File: src/rtl/tc_arith_pkg.sv
// Shared arithmetic helpers for the product accumulator: state encoding,
// default widths, sign extension and per-width saturation limits.
package tc_arith_pkg;

  typedef enum logic {ACCUM = 1'b0, DONE = 1'b1} acc_state_e;

  localparam int PW_DEF = 8;
  localparam int AW_DEF = 16;

  localparam logic [AW_DEF-1:0] MAX_AW = {1'b0, {(AW_DEF-1){1'b1}}};
  localparam logic [AW_DEF-1:0] MIN_AW = {1'b1, {(AW_DEF-1){1'b0}}};

  // Sign-extend the low pw bits of v (upper bits of v must be zero) to 64 bits;
  // callers truncate to their own accumulator width.
  function automatic logic [63:0] sext(input logic [63:0] v, input int unsigned pw);
    logic [63:0] m;
    m = 64'd1 << (pw - 1);
    return (v ^ m) - m;
  endfunction

  function automatic logic [63:0] sat_max(input int unsigned aw);
    return (64'd1 << (aw - 1)) - 64'd1;
  endfunction

  function automatic logic [63:0] sat_min(input int unsigned aw);
    return 64'd1 << (aw - 1);
  endfunction

endpackage

File: src/rtl/tc_sat_add.sv
// AW-bit signed adder with overflow flag; clamps to the signed limits when
// TC_PROD_ACCUM_SAT_EN is defined, otherwise wraps.
module tc_sat_add
  import tc_arith_pkg::*;
#(
  parameter int AW = AW_DEF
) (
  input  logic [AW-1:0] i_a,
  input  logic [AW-1:0] i_b,
  output logic [AW-1:0] o_sum,
  output logic          o_ovf
);

  logic [AW-1:0] w_raw;

  assign w_raw = i_a + i_b;
  // Operands agree in sign but the raw sum does not.
  assign o_ovf = (i_a[AW-1] == i_b[AW-1]) && (w_raw[AW-1] != i_a[AW-1]);

`ifdef TC_PROD_ACCUM_SAT_EN
  localparam logic [AW-1:0] MAX_S = AW'(sat_max(AW));
  localparam logic [AW-1:0] MIN_S = AW'(sat_min(AW));

  always_comb begin
    o_sum = w_raw;
    if (o_ovf) o_sum = i_a[AW-1] ? MIN_S : MAX_S;
  end
`else
  assign o_sum = w_raw;
`endif

endmodule

File: src/rtl/tc_prod_accum.sv
// Sums N_TERMS sign-extended products into one result with valid/ready on both
// sides. Optional saturation and ovf port under TC_PROD_ACCUM_SAT_EN.
module tc_prod_accum
  import tc_arith_pkg::*;
#(
  parameter int PW      = PW_DEF,
  parameter int AW      = AW_DEF,
  parameter int N_TERMS = 4
) (
  input  logic          clk,
  input  logic          reset_n,
  input  logic          clear,
  input  logic [PW-1:0] prod,
  input  logic          prod_valid,
  output logic          prod_ready,
  output logic [AW-1:0] acc_out,
  output logic          acc_valid,
  input  logic          acc_ready
`ifdef TC_PROD_ACCUM_SAT_EN
  ,
  output logic          ovf
`endif
);

  localparam int CW = (N_TERMS > 1) ? $clog2(N_TERMS) : 1;
  localparam logic [CW-1:0] LAST = CW'(N_TERMS - 1);

  acc_state_e    r_state;
  logic [AW-1:0] r_acc;
  logic [CW-1:0] r_cnt;
  logic [AW-1:0] r_acc_out;
  logic          r_acc_valid;

  logic [AW-1:0] w_sext;
  logic [AW-1:0] w_sum;
  logic [AW-1:0] w_next;
  logic          w_accept;

  assign prod_ready = (r_state == ACCUM) && !clear && reset_n;
  assign w_accept   = prod_valid && prod_ready;
  assign w_sext     = AW'(sext(64'(prod), PW));

`ifdef TC_PROD_ACCUM_SAT_EN
  logic w_add_ovf;
  logic w_next_sat;
  logic r_sat;
  logic r_ovf;

  tc_sat_add #(.AW(AW)) u_add (
    .i_a   (r_acc),
    .i_b   (w_sext),
    .o_sum (w_sum),
    .o_ovf (w_add_ovf)
  );

  // Once clamped, the accumulator stays at the limit until the result is out.
  assign w_next     = r_sat ? r_acc : w_sum;
  assign w_next_sat = r_sat | w_add_ovf;
  assign ovf        = r_ovf;
`else
  logic w_add_ovf_unused;

  tc_sat_add #(.AW(AW)) u_add (
    .i_a   (r_acc),
    .i_b   (w_sext),
    .o_sum (w_sum),
    .o_ovf (w_add_ovf_unused)
  );

  assign w_next = w_sum;
`endif

  always_ff @(posedge clk) begin
    if (!reset_n) begin
      r_state     <= ACCUM;
      r_acc       <= '0;
      r_cnt       <= '0;
      r_acc_out   <= '0;
      r_acc_valid <= 1'b0;
`ifdef TC_PROD_ACCUM_SAT_EN
      r_sat       <= 1'b0;
      r_ovf       <= 1'b0;
`endif
    end else if (clear) begin
      r_state     <= ACCUM;
      r_acc       <= '0;
      r_cnt       <= '0;
      r_acc_valid <= 1'b0;
`ifdef TC_PROD_ACCUM_SAT_EN
      r_sat       <= 1'b0;
      r_ovf       <= 1'b0;
`endif
    end else begin
      case (r_state)
        ACCUM: if (w_accept) begin
          if (r_cnt == LAST) begin
            r_acc_out   <= w_next;
            r_acc_valid <= 1'b1;
            r_state     <= DONE;
            r_acc       <= '0;
            r_cnt       <= '0;
`ifdef TC_PROD_ACCUM_SAT_EN
            r_ovf       <= w_next_sat;
            r_sat       <= 1'b0;
`endif
          end else begin
            r_acc <= w_next;
            r_cnt <= r_cnt + CW'(1);
`ifdef TC_PROD_ACCUM_SAT_EN
            r_sat <= w_next_sat;
`endif
          end
        end
        DONE: if (acc_ready) begin
          r_acc_valid <= 1'b0;
          r_state     <= ACCUM;
`ifdef TC_PROD_ACCUM_SAT_EN
          r_ovf       <= 1'b0;
`endif
        end
        default: r_state <= ACCUM;
      endcase
    end
  end

  assign acc_out   = r_acc_out;
  assign acc_valid = r_acc_valid;

endmodule

File: config.mk
export PLATFORM = asap7
export DESIGN_NAME = tc_prod_accum
export DESIGN_NICKNAME = d
export VERILOG_FILES = /design/src/rtl/tc_arith_pkg.sv /design/src/rtl/tc_sat_add.sv /design/src/rtl/tc_prod_accum.sv
export SDC_FILE = /design/constraint.sdc
export NUM_CORES = 1
export LEC_CHECK = 0
export BUFFER_PORTS_ARGS = -buffer_cell BUFx2_ASAP7_75t_R
export CELL_PAD_IN_SITES_DETAIL_PLACEMENT = 1
export CELL_PAD_IN_SITES_GLOBAL_PLACEMENT = 1
export CORE_ASPECT_RATIO = 1.4
export CORE_MARGIN = 0.75
export CORE_UTILIZATION = 50
export CORNER = TC
export CTS_CLUSTER_SIZE = 10
export DETAILED_ROUTE_END_ITERATION = 10
export PLACE_DENSITY_LB_ADDON = 0.1
export SLEW_MARGIN = 10
export SYNTH_ARGS = -nofsm -noshare
export SYNTH_HDL_FRONTEND = slang
export SYNTH_HIERARCHICAL = 1
export SYNTH_MINIMUM_KEEP_SIZE = 0
export SYNTH_SLANG_ARGS = --single-unit
File: constraint.sdc
# times in ps, capacitances in fF
create_clock -name clk -period 740 [get_ports clk]
set_input_delay 74 -clock clk [delete_from_list [all_inputs] [get_ports clk]]
set_output_delay 74 -clock clk [all_outputs]
set_load 5 [all_outputs]
# == Word-level counts from Yosys, hierarchy flattened ==
# Index checks and enable logic that the tools add are counted.
# classes
addsub,3
n_eq_ne,4
mux,10
n_bitwise,4
reduce_logical,8
# ops
operator,n
adder 16 bit,1
two-way mux 16 bit,1
subtractor 8 x 8 -> 9 bit (second input constant),1
two-way mux 1 bit,6
!= test 2 bit (second input constant),2
NOT 1 bit,4
one-hot mux 1 bit (2 select lines),2
AND reduction 4 bit,1
logical AND 1 bit,3
AND reduction 3 bit,1
adder 2 x 1 -> 2 bit (second input constant),1
== test 2 bit (second input constant),1
two-way mux 2 bit,1
!= test 2 x 1 -> 1 bit (second input constant),1
AND reduction 2 bit,1
OR reduction 2 bit,1
logical NOT 1 bit,1
# totals
regBits,36
output_inout_bits,18
elab_cells,34

# == Logic depth before layout (Yosys ltp) ==
# Gate-level depths: netlist of run 1.
# depth
ltp_word,6
mapped_depth,11
depth_no_buf,11

# == Cells and area by module ==
# The synthesis of run 1 kept the hierarchy.
# modules_own_cells
module,instances,cells_per_inst,area_each_um2,seq_area_each_um2
tc_prod_accum,1,180,22.555,10.498
tc_sat_add,1,100,12.495,0.000

# == Worst setup path before layout of run 1 ==
# Ideal clock, no wire load.
# synth_path
path_kind,input -> register
start,input prod[0]
end,register r_acc[10]
arrival_ps,319.4
path_slack_ps,400.5
path_stages,10
cell_sequence,AND2x2 FAx1 INVx1 MAJx2 MAJx2 AO21x1 AO21x1 XOR2x2 AND3x1 AO21x1
# synth_between
elab_chain_cells,3
# synth_lines
item,line,source
"start, declared",tc_prod_accum.sv:13,"input logic [PW-1:0] prod,"
subtractor 8 x 8 -> 9 bit,tc_arith_pkg.sv:18,return (v ^ m) - m;
adder 16 bit,tc_sat_add.sv:16,assign w_raw = i_a + i_b;
named net w_next[10],tc_prod_accum.sv:36,logic [AW-1:0] w_next;
two-way mux 16 bit,tc_prod_accum.sv:96,if (r_cnt == LAST) begin
"end signal, assigned",tc_prod_accum.sv:107,r_acc <= w_next;
"end, declared",tc_prod_accum.sv:29,logic [AW-1:0] r_acc;
# The timed path passes the listed nets, and every way through them passes these cells.
# A chain may end at the register's enable or synchronous reset.

# == Worst setup path in the final report of run 1 ==
# layout_path
start,register r_acc[0]
end,register r_acc[10]
# layout_between
elab_chain_cells,2
# layout_lines
item,line
adder 16 bit,tc_sat_add.sv:16
named net w_next[10],tc_prod_accum.sv:36
two-way mux 16 bit,tc_prod_accum.sv:96
# The timed path passes the listed nets, and every way through them passes these cells.

==> results of run 1 <==
worst min-delay path by stage:
stage,cells past startpoint,to,slack [ps]
after floorplan,1,acc_valid,55
after global placement,1,acc_valid,58
after detailed placement,1,acc_valid,58
after CTS,2,acc_valid,33
after global routing,2,acc_valid,31
final,2,acc_valid,32
per-layer routing:
layer  up-vias  share of wire [%]
M1         966                  -
M2        1329                 35
M3          90                 58
M4          24                4.3
M5           0                2.1
M6           0                  0
M7           -                  0
worst max-delay path, stage by stage, from the launching register on:
cell and delay (ps):
DFFHQNx1 56, INVx1 18, AND2x2 28, FAx1 30, INVx1 17, MAJx2 30
MAJx2 34, AO21x1 29, AO21x1 24, XOR2x2 34, AND3x1 23, AO21x1 17
state kept, by name, indices dropped and copies added, names as in the netlist:
signal     flops
r_state        1
r_acc         16
r_cnt          2
acc_valid      1
acc_out       16
cells in the final DEF, fill, tap and decap left out, types with 2 or more instances in the layout:
cell      instances
MAJx2            12
XOR2x2           19
NAND2x1          18
AND3x1           35
OR2x2             2
DFFHQNx1         36
INVx1            40
AOI221x1          2
AO21x1           25
XNOR2x2           7
OAI21x1           3
XOR2x1            3
OA21x2            2
AND2x2           16
OA211x2          18
BUFx2            37
AND4x1            5
NOR2x1            5
final cells by class:
cell class	instances	area share (%)
multi-input cells	186	54.82
flip-flops and latches	36	27.52
repair buffers	31	5.963
well taps	72	5.505
inverters	40	4.587
clock buffers	7	1.338
clock inverters	1	0.2676
where the power goes:
part | switching [W] | internal (W) | leakage, nW
Clock | 0.0000202 | 0.0000104 | 0.605
Sequential | 0.000000431 | 0.0000592 | 7.93
Combinational | 0.0000164 | 0.0000152 | 26.3
Total | 0.0000371 | 0.0000848 | 34.8
stage by stage:
stage / instance area (sq um) / hold slack [ps] / total power (W) / utilization [%] / setup slack [ps]
after floorplan: 34.60 / 55.46 / 0.00008871 / - / 400.5
after global placement: 37.53 / 57.99 / 0.00009381 / 55.00 / 350.5
after detailed placement: 37.53 / 58.47 / 0.00009403 / 55.00 / 348.0
after CTS: 38.14 / 32.72 / 0.0001220 / 55.90 / 383.9
after global routing: 38.14 / 30.89 / 0.0001247 / 55.90 / 370.8
final: 38.14 / 31.72 / 0.0001219 / 55.90 / 383.7
==> out/qor.csv, run 1 <==
metric,value,unit
cp.required,779,ps
clock_latency,54,ps
cts_tree,built,
worstPathArrival,396,ps
first_pass_iters,3,
m3_usage,22.31,%
start_kind,flop,
postCtsHoldBufs,0,
drive_above_1_share,39.87,%
reg2reg_from,r_acc[0],
vdd_drop_max,0.6505,mV
htreeDepth,2,
cts_setup_buffers,0,
clock-skew-final,6.647,ps
vias,2409,
dieWidth,8.530,um
grt_overflow,0,
period_needed,356.3,ps
place_inst,365,
drt_iter0_drc,34,
final.period_utilization,48.15,%
grt_setup_unrepaired,false,
grt_busiest_layer,M3,
routed_wl,673,um
powerDensity,3197,mW/mm^2
num-fill-cells,513,
dieArea,96.75,sq um
crit_type,reg -> reg,
area_growth_syn_to_layout,10.24,%
p_leak,34.82,nW
drv_cap,0,
grt_pass1_wl,1089,um
clockBufferDepth,2,
fmax,2807,MHz
post_drt_wl_per_cell,1.804,um
yosysWarningCount,33,
gp_congestion,0.5388,
grt_max_degree,38,
grt_use_total,9.182,%
antenna_cells,0,
cts_buffers,5,
multi_input_area,20.91,sq um
synth_area,34.60,sq um
use_m2,17.00,%
worstSetupEndpointType,flop,
pin_count,31,
reg2reg_depth,11,
tightestPinTransition,151.0,ps
nets,314,
cts_resized,0,
cts.reportedPaths.clkPinSlew,38,ps
m3WireLength,392,um
remaining_drc_errors,0,
coreArea,68.23,sq um
worst-path-max-fanout,4,
slew_headroom,52.82,%
outcome,"complete, no violations",
wl_m4,29,um
final_antenna_net_count,0,
hpwl,501.6,um
slew_violations,0,
numPortBuffers,30,
syn_area_per_cell,0.1254,sq um
syn-num-nets,290,
endpoint,r_acc[10],
hold_path.class,in -> reg,
fin_tns_setup,0,ps
use_m4,2.286,%
instances_no_fill,373,
hold_start,acc_ready,
seqCellArea,10.50,sq um
start_util,50.70,%
clkSinkCount,36,
reg2reg_slack,384,ps
via_per_inst,6.458,
core.rowCount,36,
setup_viol,0,
worst_r2r_endpoint,r_acc[10],
m2_length,238,um
crit_start,r_acc[0],
cts_root_buffer,BUFx2,
finalHoldViolCount,0,
syn_inst,276,
die_height,11.34,um
grt_pass1_vias,2395,
Power figures use the tool's default switching activity.
==> run 2: changes to the inputs <==
Settings changed: CORE_UTILIZATION 50 to 46.
Clock period 740 ps to 357 ps, I/O delays scaled along.
==> out/qor.csv, run 2 (synthesized netlist as in run 1, its figures left out) <==
metric,value,unit
outcome,"complete, no violations",
vdd_drop_max,2.372,mV
coreArea,72.83,sq um
routed_wl,692,um
worstSetupEndpointType,flop,
dieArea,103.8,sq um
switchingPower,0.00007708,W
final_cell_mix,"40 x INVx1, 37 x BUFx2, 36 x DFFHQNx1, 35 x AND3x1, 25 x AO21x1",
via_per_inst,6.333,
start_util,47.51,%
critical_path.max_stage_delay,56,ps
final.period_utilization,95.09,%
place_area,38.02,sq um
postCtsHoldBufs,1,
slew_violations,0,
p_int,0.0002050,W
finalHoldViolCount,0,
numPortBuffers,30,
drt_iter0_drc,47,
antenna_cells,0,
vias,2413,
cts.reportedPaths.clkPinSlew,37,ps
cts_resized,0,
clkSinkCount,36,
final_common_cell,INVx1,
area_growth_syn_to_layout,12.98,%
htreeDepth,2,
grt_overflow,0,
cp.required,398,ps
cts_tree,built,
grt_pass1_wl,1133,um
hpwl,505,um
hold_path.class,in -> reg,
cts_root_buffer,BUFx2,
period_needed,339.5,ps
cp_slowest_cell,DFFHQNx1,
dieWidth,8.829,um
cts_buffers,5,
powerDensity,7218,mW/mm^2
worstPathArrival,381,ps
grt_use_total,8.627,%
pre_cts_ws,20.46,ps
reg2reg_slack,18,ps
p_comb_share,23.7,%
tightestPinTransition,128.7,ps
fin_ws,17.51,ps
grt_setup_unrepaired,false,
crit_type,reg -> reg,
core.rowCount,37,
clock_latency,54,ps
clock-skew-final,5.494,ps
post_drt_wl_per_cell,1.816,um
drv_cap,0,
grt_max_degree,36,
seqCellArea,10.50,sq um
fin_util,53.67,%
seqPwrFrac,43.8,%
clockBufferDepth,2,
pin_count,31,
clkPwrFrac,32.5,%
slew_headroom,59.78,%
fin_tns_setup,0,ps
worst-path-max-fanout,4,
path_common_cell,AO21x1,
final_area,39.09,sq um
setup_viol,0,
p_leak,36.19,nW
remaining_drc_errors,0,
drive_above_1_share,41.04,%
cts_setup_buffers,0,
fmax,2946,MHz
gp_congestion,0.5622,
final_antenna_net_count,0,
die_height,11.76,um
cp_cell_sequence,"INVx1, AND2x2, FAx1, INVx1, MAJx2, MAJx2, AO21x1, AO21x1, XOR2x2, AND3x1, AO21x1",
first_pass_iters,3,
start_kind,flop,
place_inst,372,
num-fill-cells,551,
instances_no_fill,381,
nets,320,
swShare,27.32,%
multi_input_area,20.91,sq um
grt_pass1_vias,2477,
==> run 2: changes by cell type in the layout (fill, tap and decap cells not counted) <==
cell	previous run	this run
INVx5	1	0
BUFx3	1	6
BUFx4f	0	1
BUFx24	0	1
==> run 2: stage by stage <==
stage	power (W)	hold slack, ps
floorplan	0.0001838	39.60
global placement	0.0001954	57.44
detailed placement	0.0001959	58.88
CTS	0.0002836	10.50
global route	0.0002903	7.375
finish	0.0002822	10.55
==> run 2: power by group through the flow <==
stage,Clock (W),Combinational [W],Sequential [W]
after floorplan,0,0.0000549,0.000129
after global placement,0,0.0000664,0.000129
after detailed placement,0,0.0000668,0.000129
after CTS,0.0000928,0.0000672,0.000124
after global routing,0.0000967,0.0000699,0.000124
final,0.0000917,0.0000668,0.000124
==> run 2: layout make-up <==
type                    count  area share, %
multi-input cells         186          53.49
flip-flops and latches     36          26.86
repair buffers             37          7.124
well taps                  74          5.520
inverters                  40          4.476
clock buffers               8          2.536
==> run 2: layer usage <==
layer  share of wire, %  global-route usage, %  wire (um)  vias up
M1                    -                      -          -      976
M2                   37                  16.56        258     1337
M3                   57                  20.29        392       75
M4                  3.3                  2.236         23       25
M5                  2.6                  2.229         18        0
M6                    0                      0          0        0
M7                    0                      0          0        -
==> run 2: worst max-delay path: cells and delay by family (launching register included) <==
kind	cells	cell delay [ps]
fa+ha+maj	3	93
compound gates	3	68
flops	1	56
simple gates	2	46
xor+xnor	1	34
buf+inv	2	28
==> run 2: path summary, 6_finish.rpt <==
path,depth (start not counted),start,to
max,11,r_acc[0],r_acc[10]
min,3,acc_ready,acc_valid
max reg2reg,11,r_acc[0],r_acc[10]
min reg2reg,1,acc_valid,acc_valid
==> run 3: changes to the inputs <==
Settings changed: CORE_UTILIZATION 46 to 45, SYNTH_HIERARCHICAL 1 to default, SYNTH_MINIMUM_KEEP_SIZE 0 to default.
==> out/qor.csv, run 3 <==
metric,value,unit
p_leak,40.04,nW
postCtsHoldBufs,0,
grt_use_total,9.194,%
hpwl,662,um
core.rowCount,40,
via_per_inst,6.635,
worst-path-max-fanout,4,
final_antenna_net_count,0,
syn-num-nets,338,
cp.required,402,ps
switchingPower,0.00007987,W
antenna_cells,0,
p_int,0.0002020,W
synth_area_leader_cell,DFFHQNx1,
vdd_drop_max,1.738,mV
grt_setup_unrepaired,false,
swShare,28.33,%
clock_latency,57,ps
synth_top_area_share,26.91,%
syn_inst,324,
synth_cell_types,36,
area_growth_syn_to_layout,12.78,%
start_kind,flop,
yosysWarningCount,1,
ys.flop_type,DFFHQNx1,
clkPwrFrac,34.0,%
setup_viol,0,
fin_tns_setup,0,ps
drv_cap,0,
powerDensity,6408,mW/mm^2
slew_violations,0,
finalHoldViolCount,0,
grt_overflow,0,
critical_path.max_stage_delay,58,ps
synthTopCellsByCount,"39 x INVx1, 36 x DFFHQNx1, 21 x AND3x1, 21 x XNOR2x2",
first_pass_iters,3,
ys_seq_elements,36,
syn_area_per_cell,0.1204,sq um
final.period_utilization,91.35,%
path_common_cell,INVx1,
worstSetupEndpointType,flop,
crit_type,reg -> reg,
drive_above_1_share,39.38,%
final_cell_mix,"39 x INVx1, 36 x DFFHQNx1, 30 x BUFx2, 21 x AND3x1, 21 x XNOR2x2",
cts_buffers,5,
pin_count,31,
cp_cell_sequence,"INVx1, AND2x2, FAx1, INVx1, MAJx2, AO211x2, AO32x1, XNOR2x2, AND3x1, AO21x1",
p_comb_share,21.8,%
grt_pass1_vias,2781,
cts.reportedPaths.clkPinSlew,25,ps
post_drt_wl_per_cell,1.956,um
seqPwrFrac,44.1,%
tightestPinTransition,108.5,ps
cts_tree,built,
routed_wl,847,um
grt_pass1_wl,1334,um
holdWs,6.024,ps
start_util,46.14,%
fmax,3066,MHz
synth_area,39.02,sq um
outcome,"complete, no violations",
htreeDepth,2,
coreArea,84.56,sq um
final_common_cell,INVx1,
hold_path.class,in -> reg,
seq_area_frac_synth,26.91,%
period_needed,326.1,ps
clock-skew-final,3.283,ps
cts_setup_buffers,0,
drt_iter0_drc,33,
fin_util,52.03,%
synth.most_common_cell,INVx1,
vias,2873,
clkSinkCount,36,
cts_root_buffer,BUFx4,
worstPathArrival,372,ps
dieArea,117.3,sq um
ys_async_sr_fraction,0,%
numPortBuffers,30,
cp_slowest_cell,DFFHQNx1,
slew_headroom,66.09,%
remaining_drc_errors,0,
grt_max_degree,21,
dieWidth,9.369,um
gp_congestion,0.5683,
clockBufferDepth,2,
cts_resized,0,
synth_area_leaders,"DFFHQNx1 27%, XNOR2x2 8.6%, AND3x1 4.7%",
nets,366,
die_height,12.52,um
run 3: kinds of logic (layout without fill, tap and decap cells):
kind of cell	Yosys count	count (layout)	synth area share (%)
AO/OA/AOI/OAI	85	85	25.11
buffers and inverters	58	87	7.960
AND/OR/NAND/NOR	110	110	25.52
adder cells (fa/ha/maj)	3	3	1.196
flip-flops	36	36	26.91
XOR/XNOR	32	32	13.30
run 3: through the flow:
step	power, W	setup slack, ps	cell area [sq um]	cells
after floorplan	0.0001810	29.40	39.02	324
after global placement	0.0001912	36.96	42.98	425
after detailed placement	0.0001914	29.58	42.98	425
after CTS	0.0002838	30.89	44.00	433
after global routing	0.0002897	20.17	44.00	433
final	0.0002820	30.88	44.00	433
run 3: area by class of cell:
class	count	area, sq um
fillers	630	40.56
clock inverters	1	0.1021
repair buffers	38	2.887
multi-input cells	230	25.41
clock buffers	7	0.9185
flip-flops and latches	36	10.50
well taps	80	2.333
inverters	41	1.852
run 3: layer usage:
layer	wire length (um)	share of wire [%]	track usage (%)
M7	0	0	0
M6	0	0	0
M5	26	3.1	2.841
M4	32	3.8	1.712
M3	486	57	22.33
M2	301	36	17.22
run 3: power by group through the flow:
stage	Clock (W)	Combinational, W	Sequential, W
floorplan	0	0.0000531	0.000128
detailed placement	0	0.0000617	0.000130
finish	0.0000960	0.0000615	0.000124
global route	0.000101	0.0000644	0.000125
CTS	0.0000974	0.0000619	0.000124
global placement	0	0.0000615	0.000130
run 3: worst paths after layout:
path                     from          end  slack, ps  depth (start not counted)
hold / removal      acc_ready      r_state          6                          3
hold reg to reg   acc_out[15]  acc_out[15]         69                          2
setup / recovery     r_acc[0]    r_acc[10]         31                         10
setup reg to reg     r_acc[0]    r_acc[10]         31                         10
run 3: worst max-delay path, delay by kind of cell, from the launching register on:
kind | cells | cell delay (ps)
AOI/OAI and AO/OA | 3 | 80
buffers and inverters | 2 | 30
and+or+nand+nor | 2 | 50
adders and majority gates | 2 | 61
xor gates and xnor gates | 1 | 35
DFF | 1 | 58
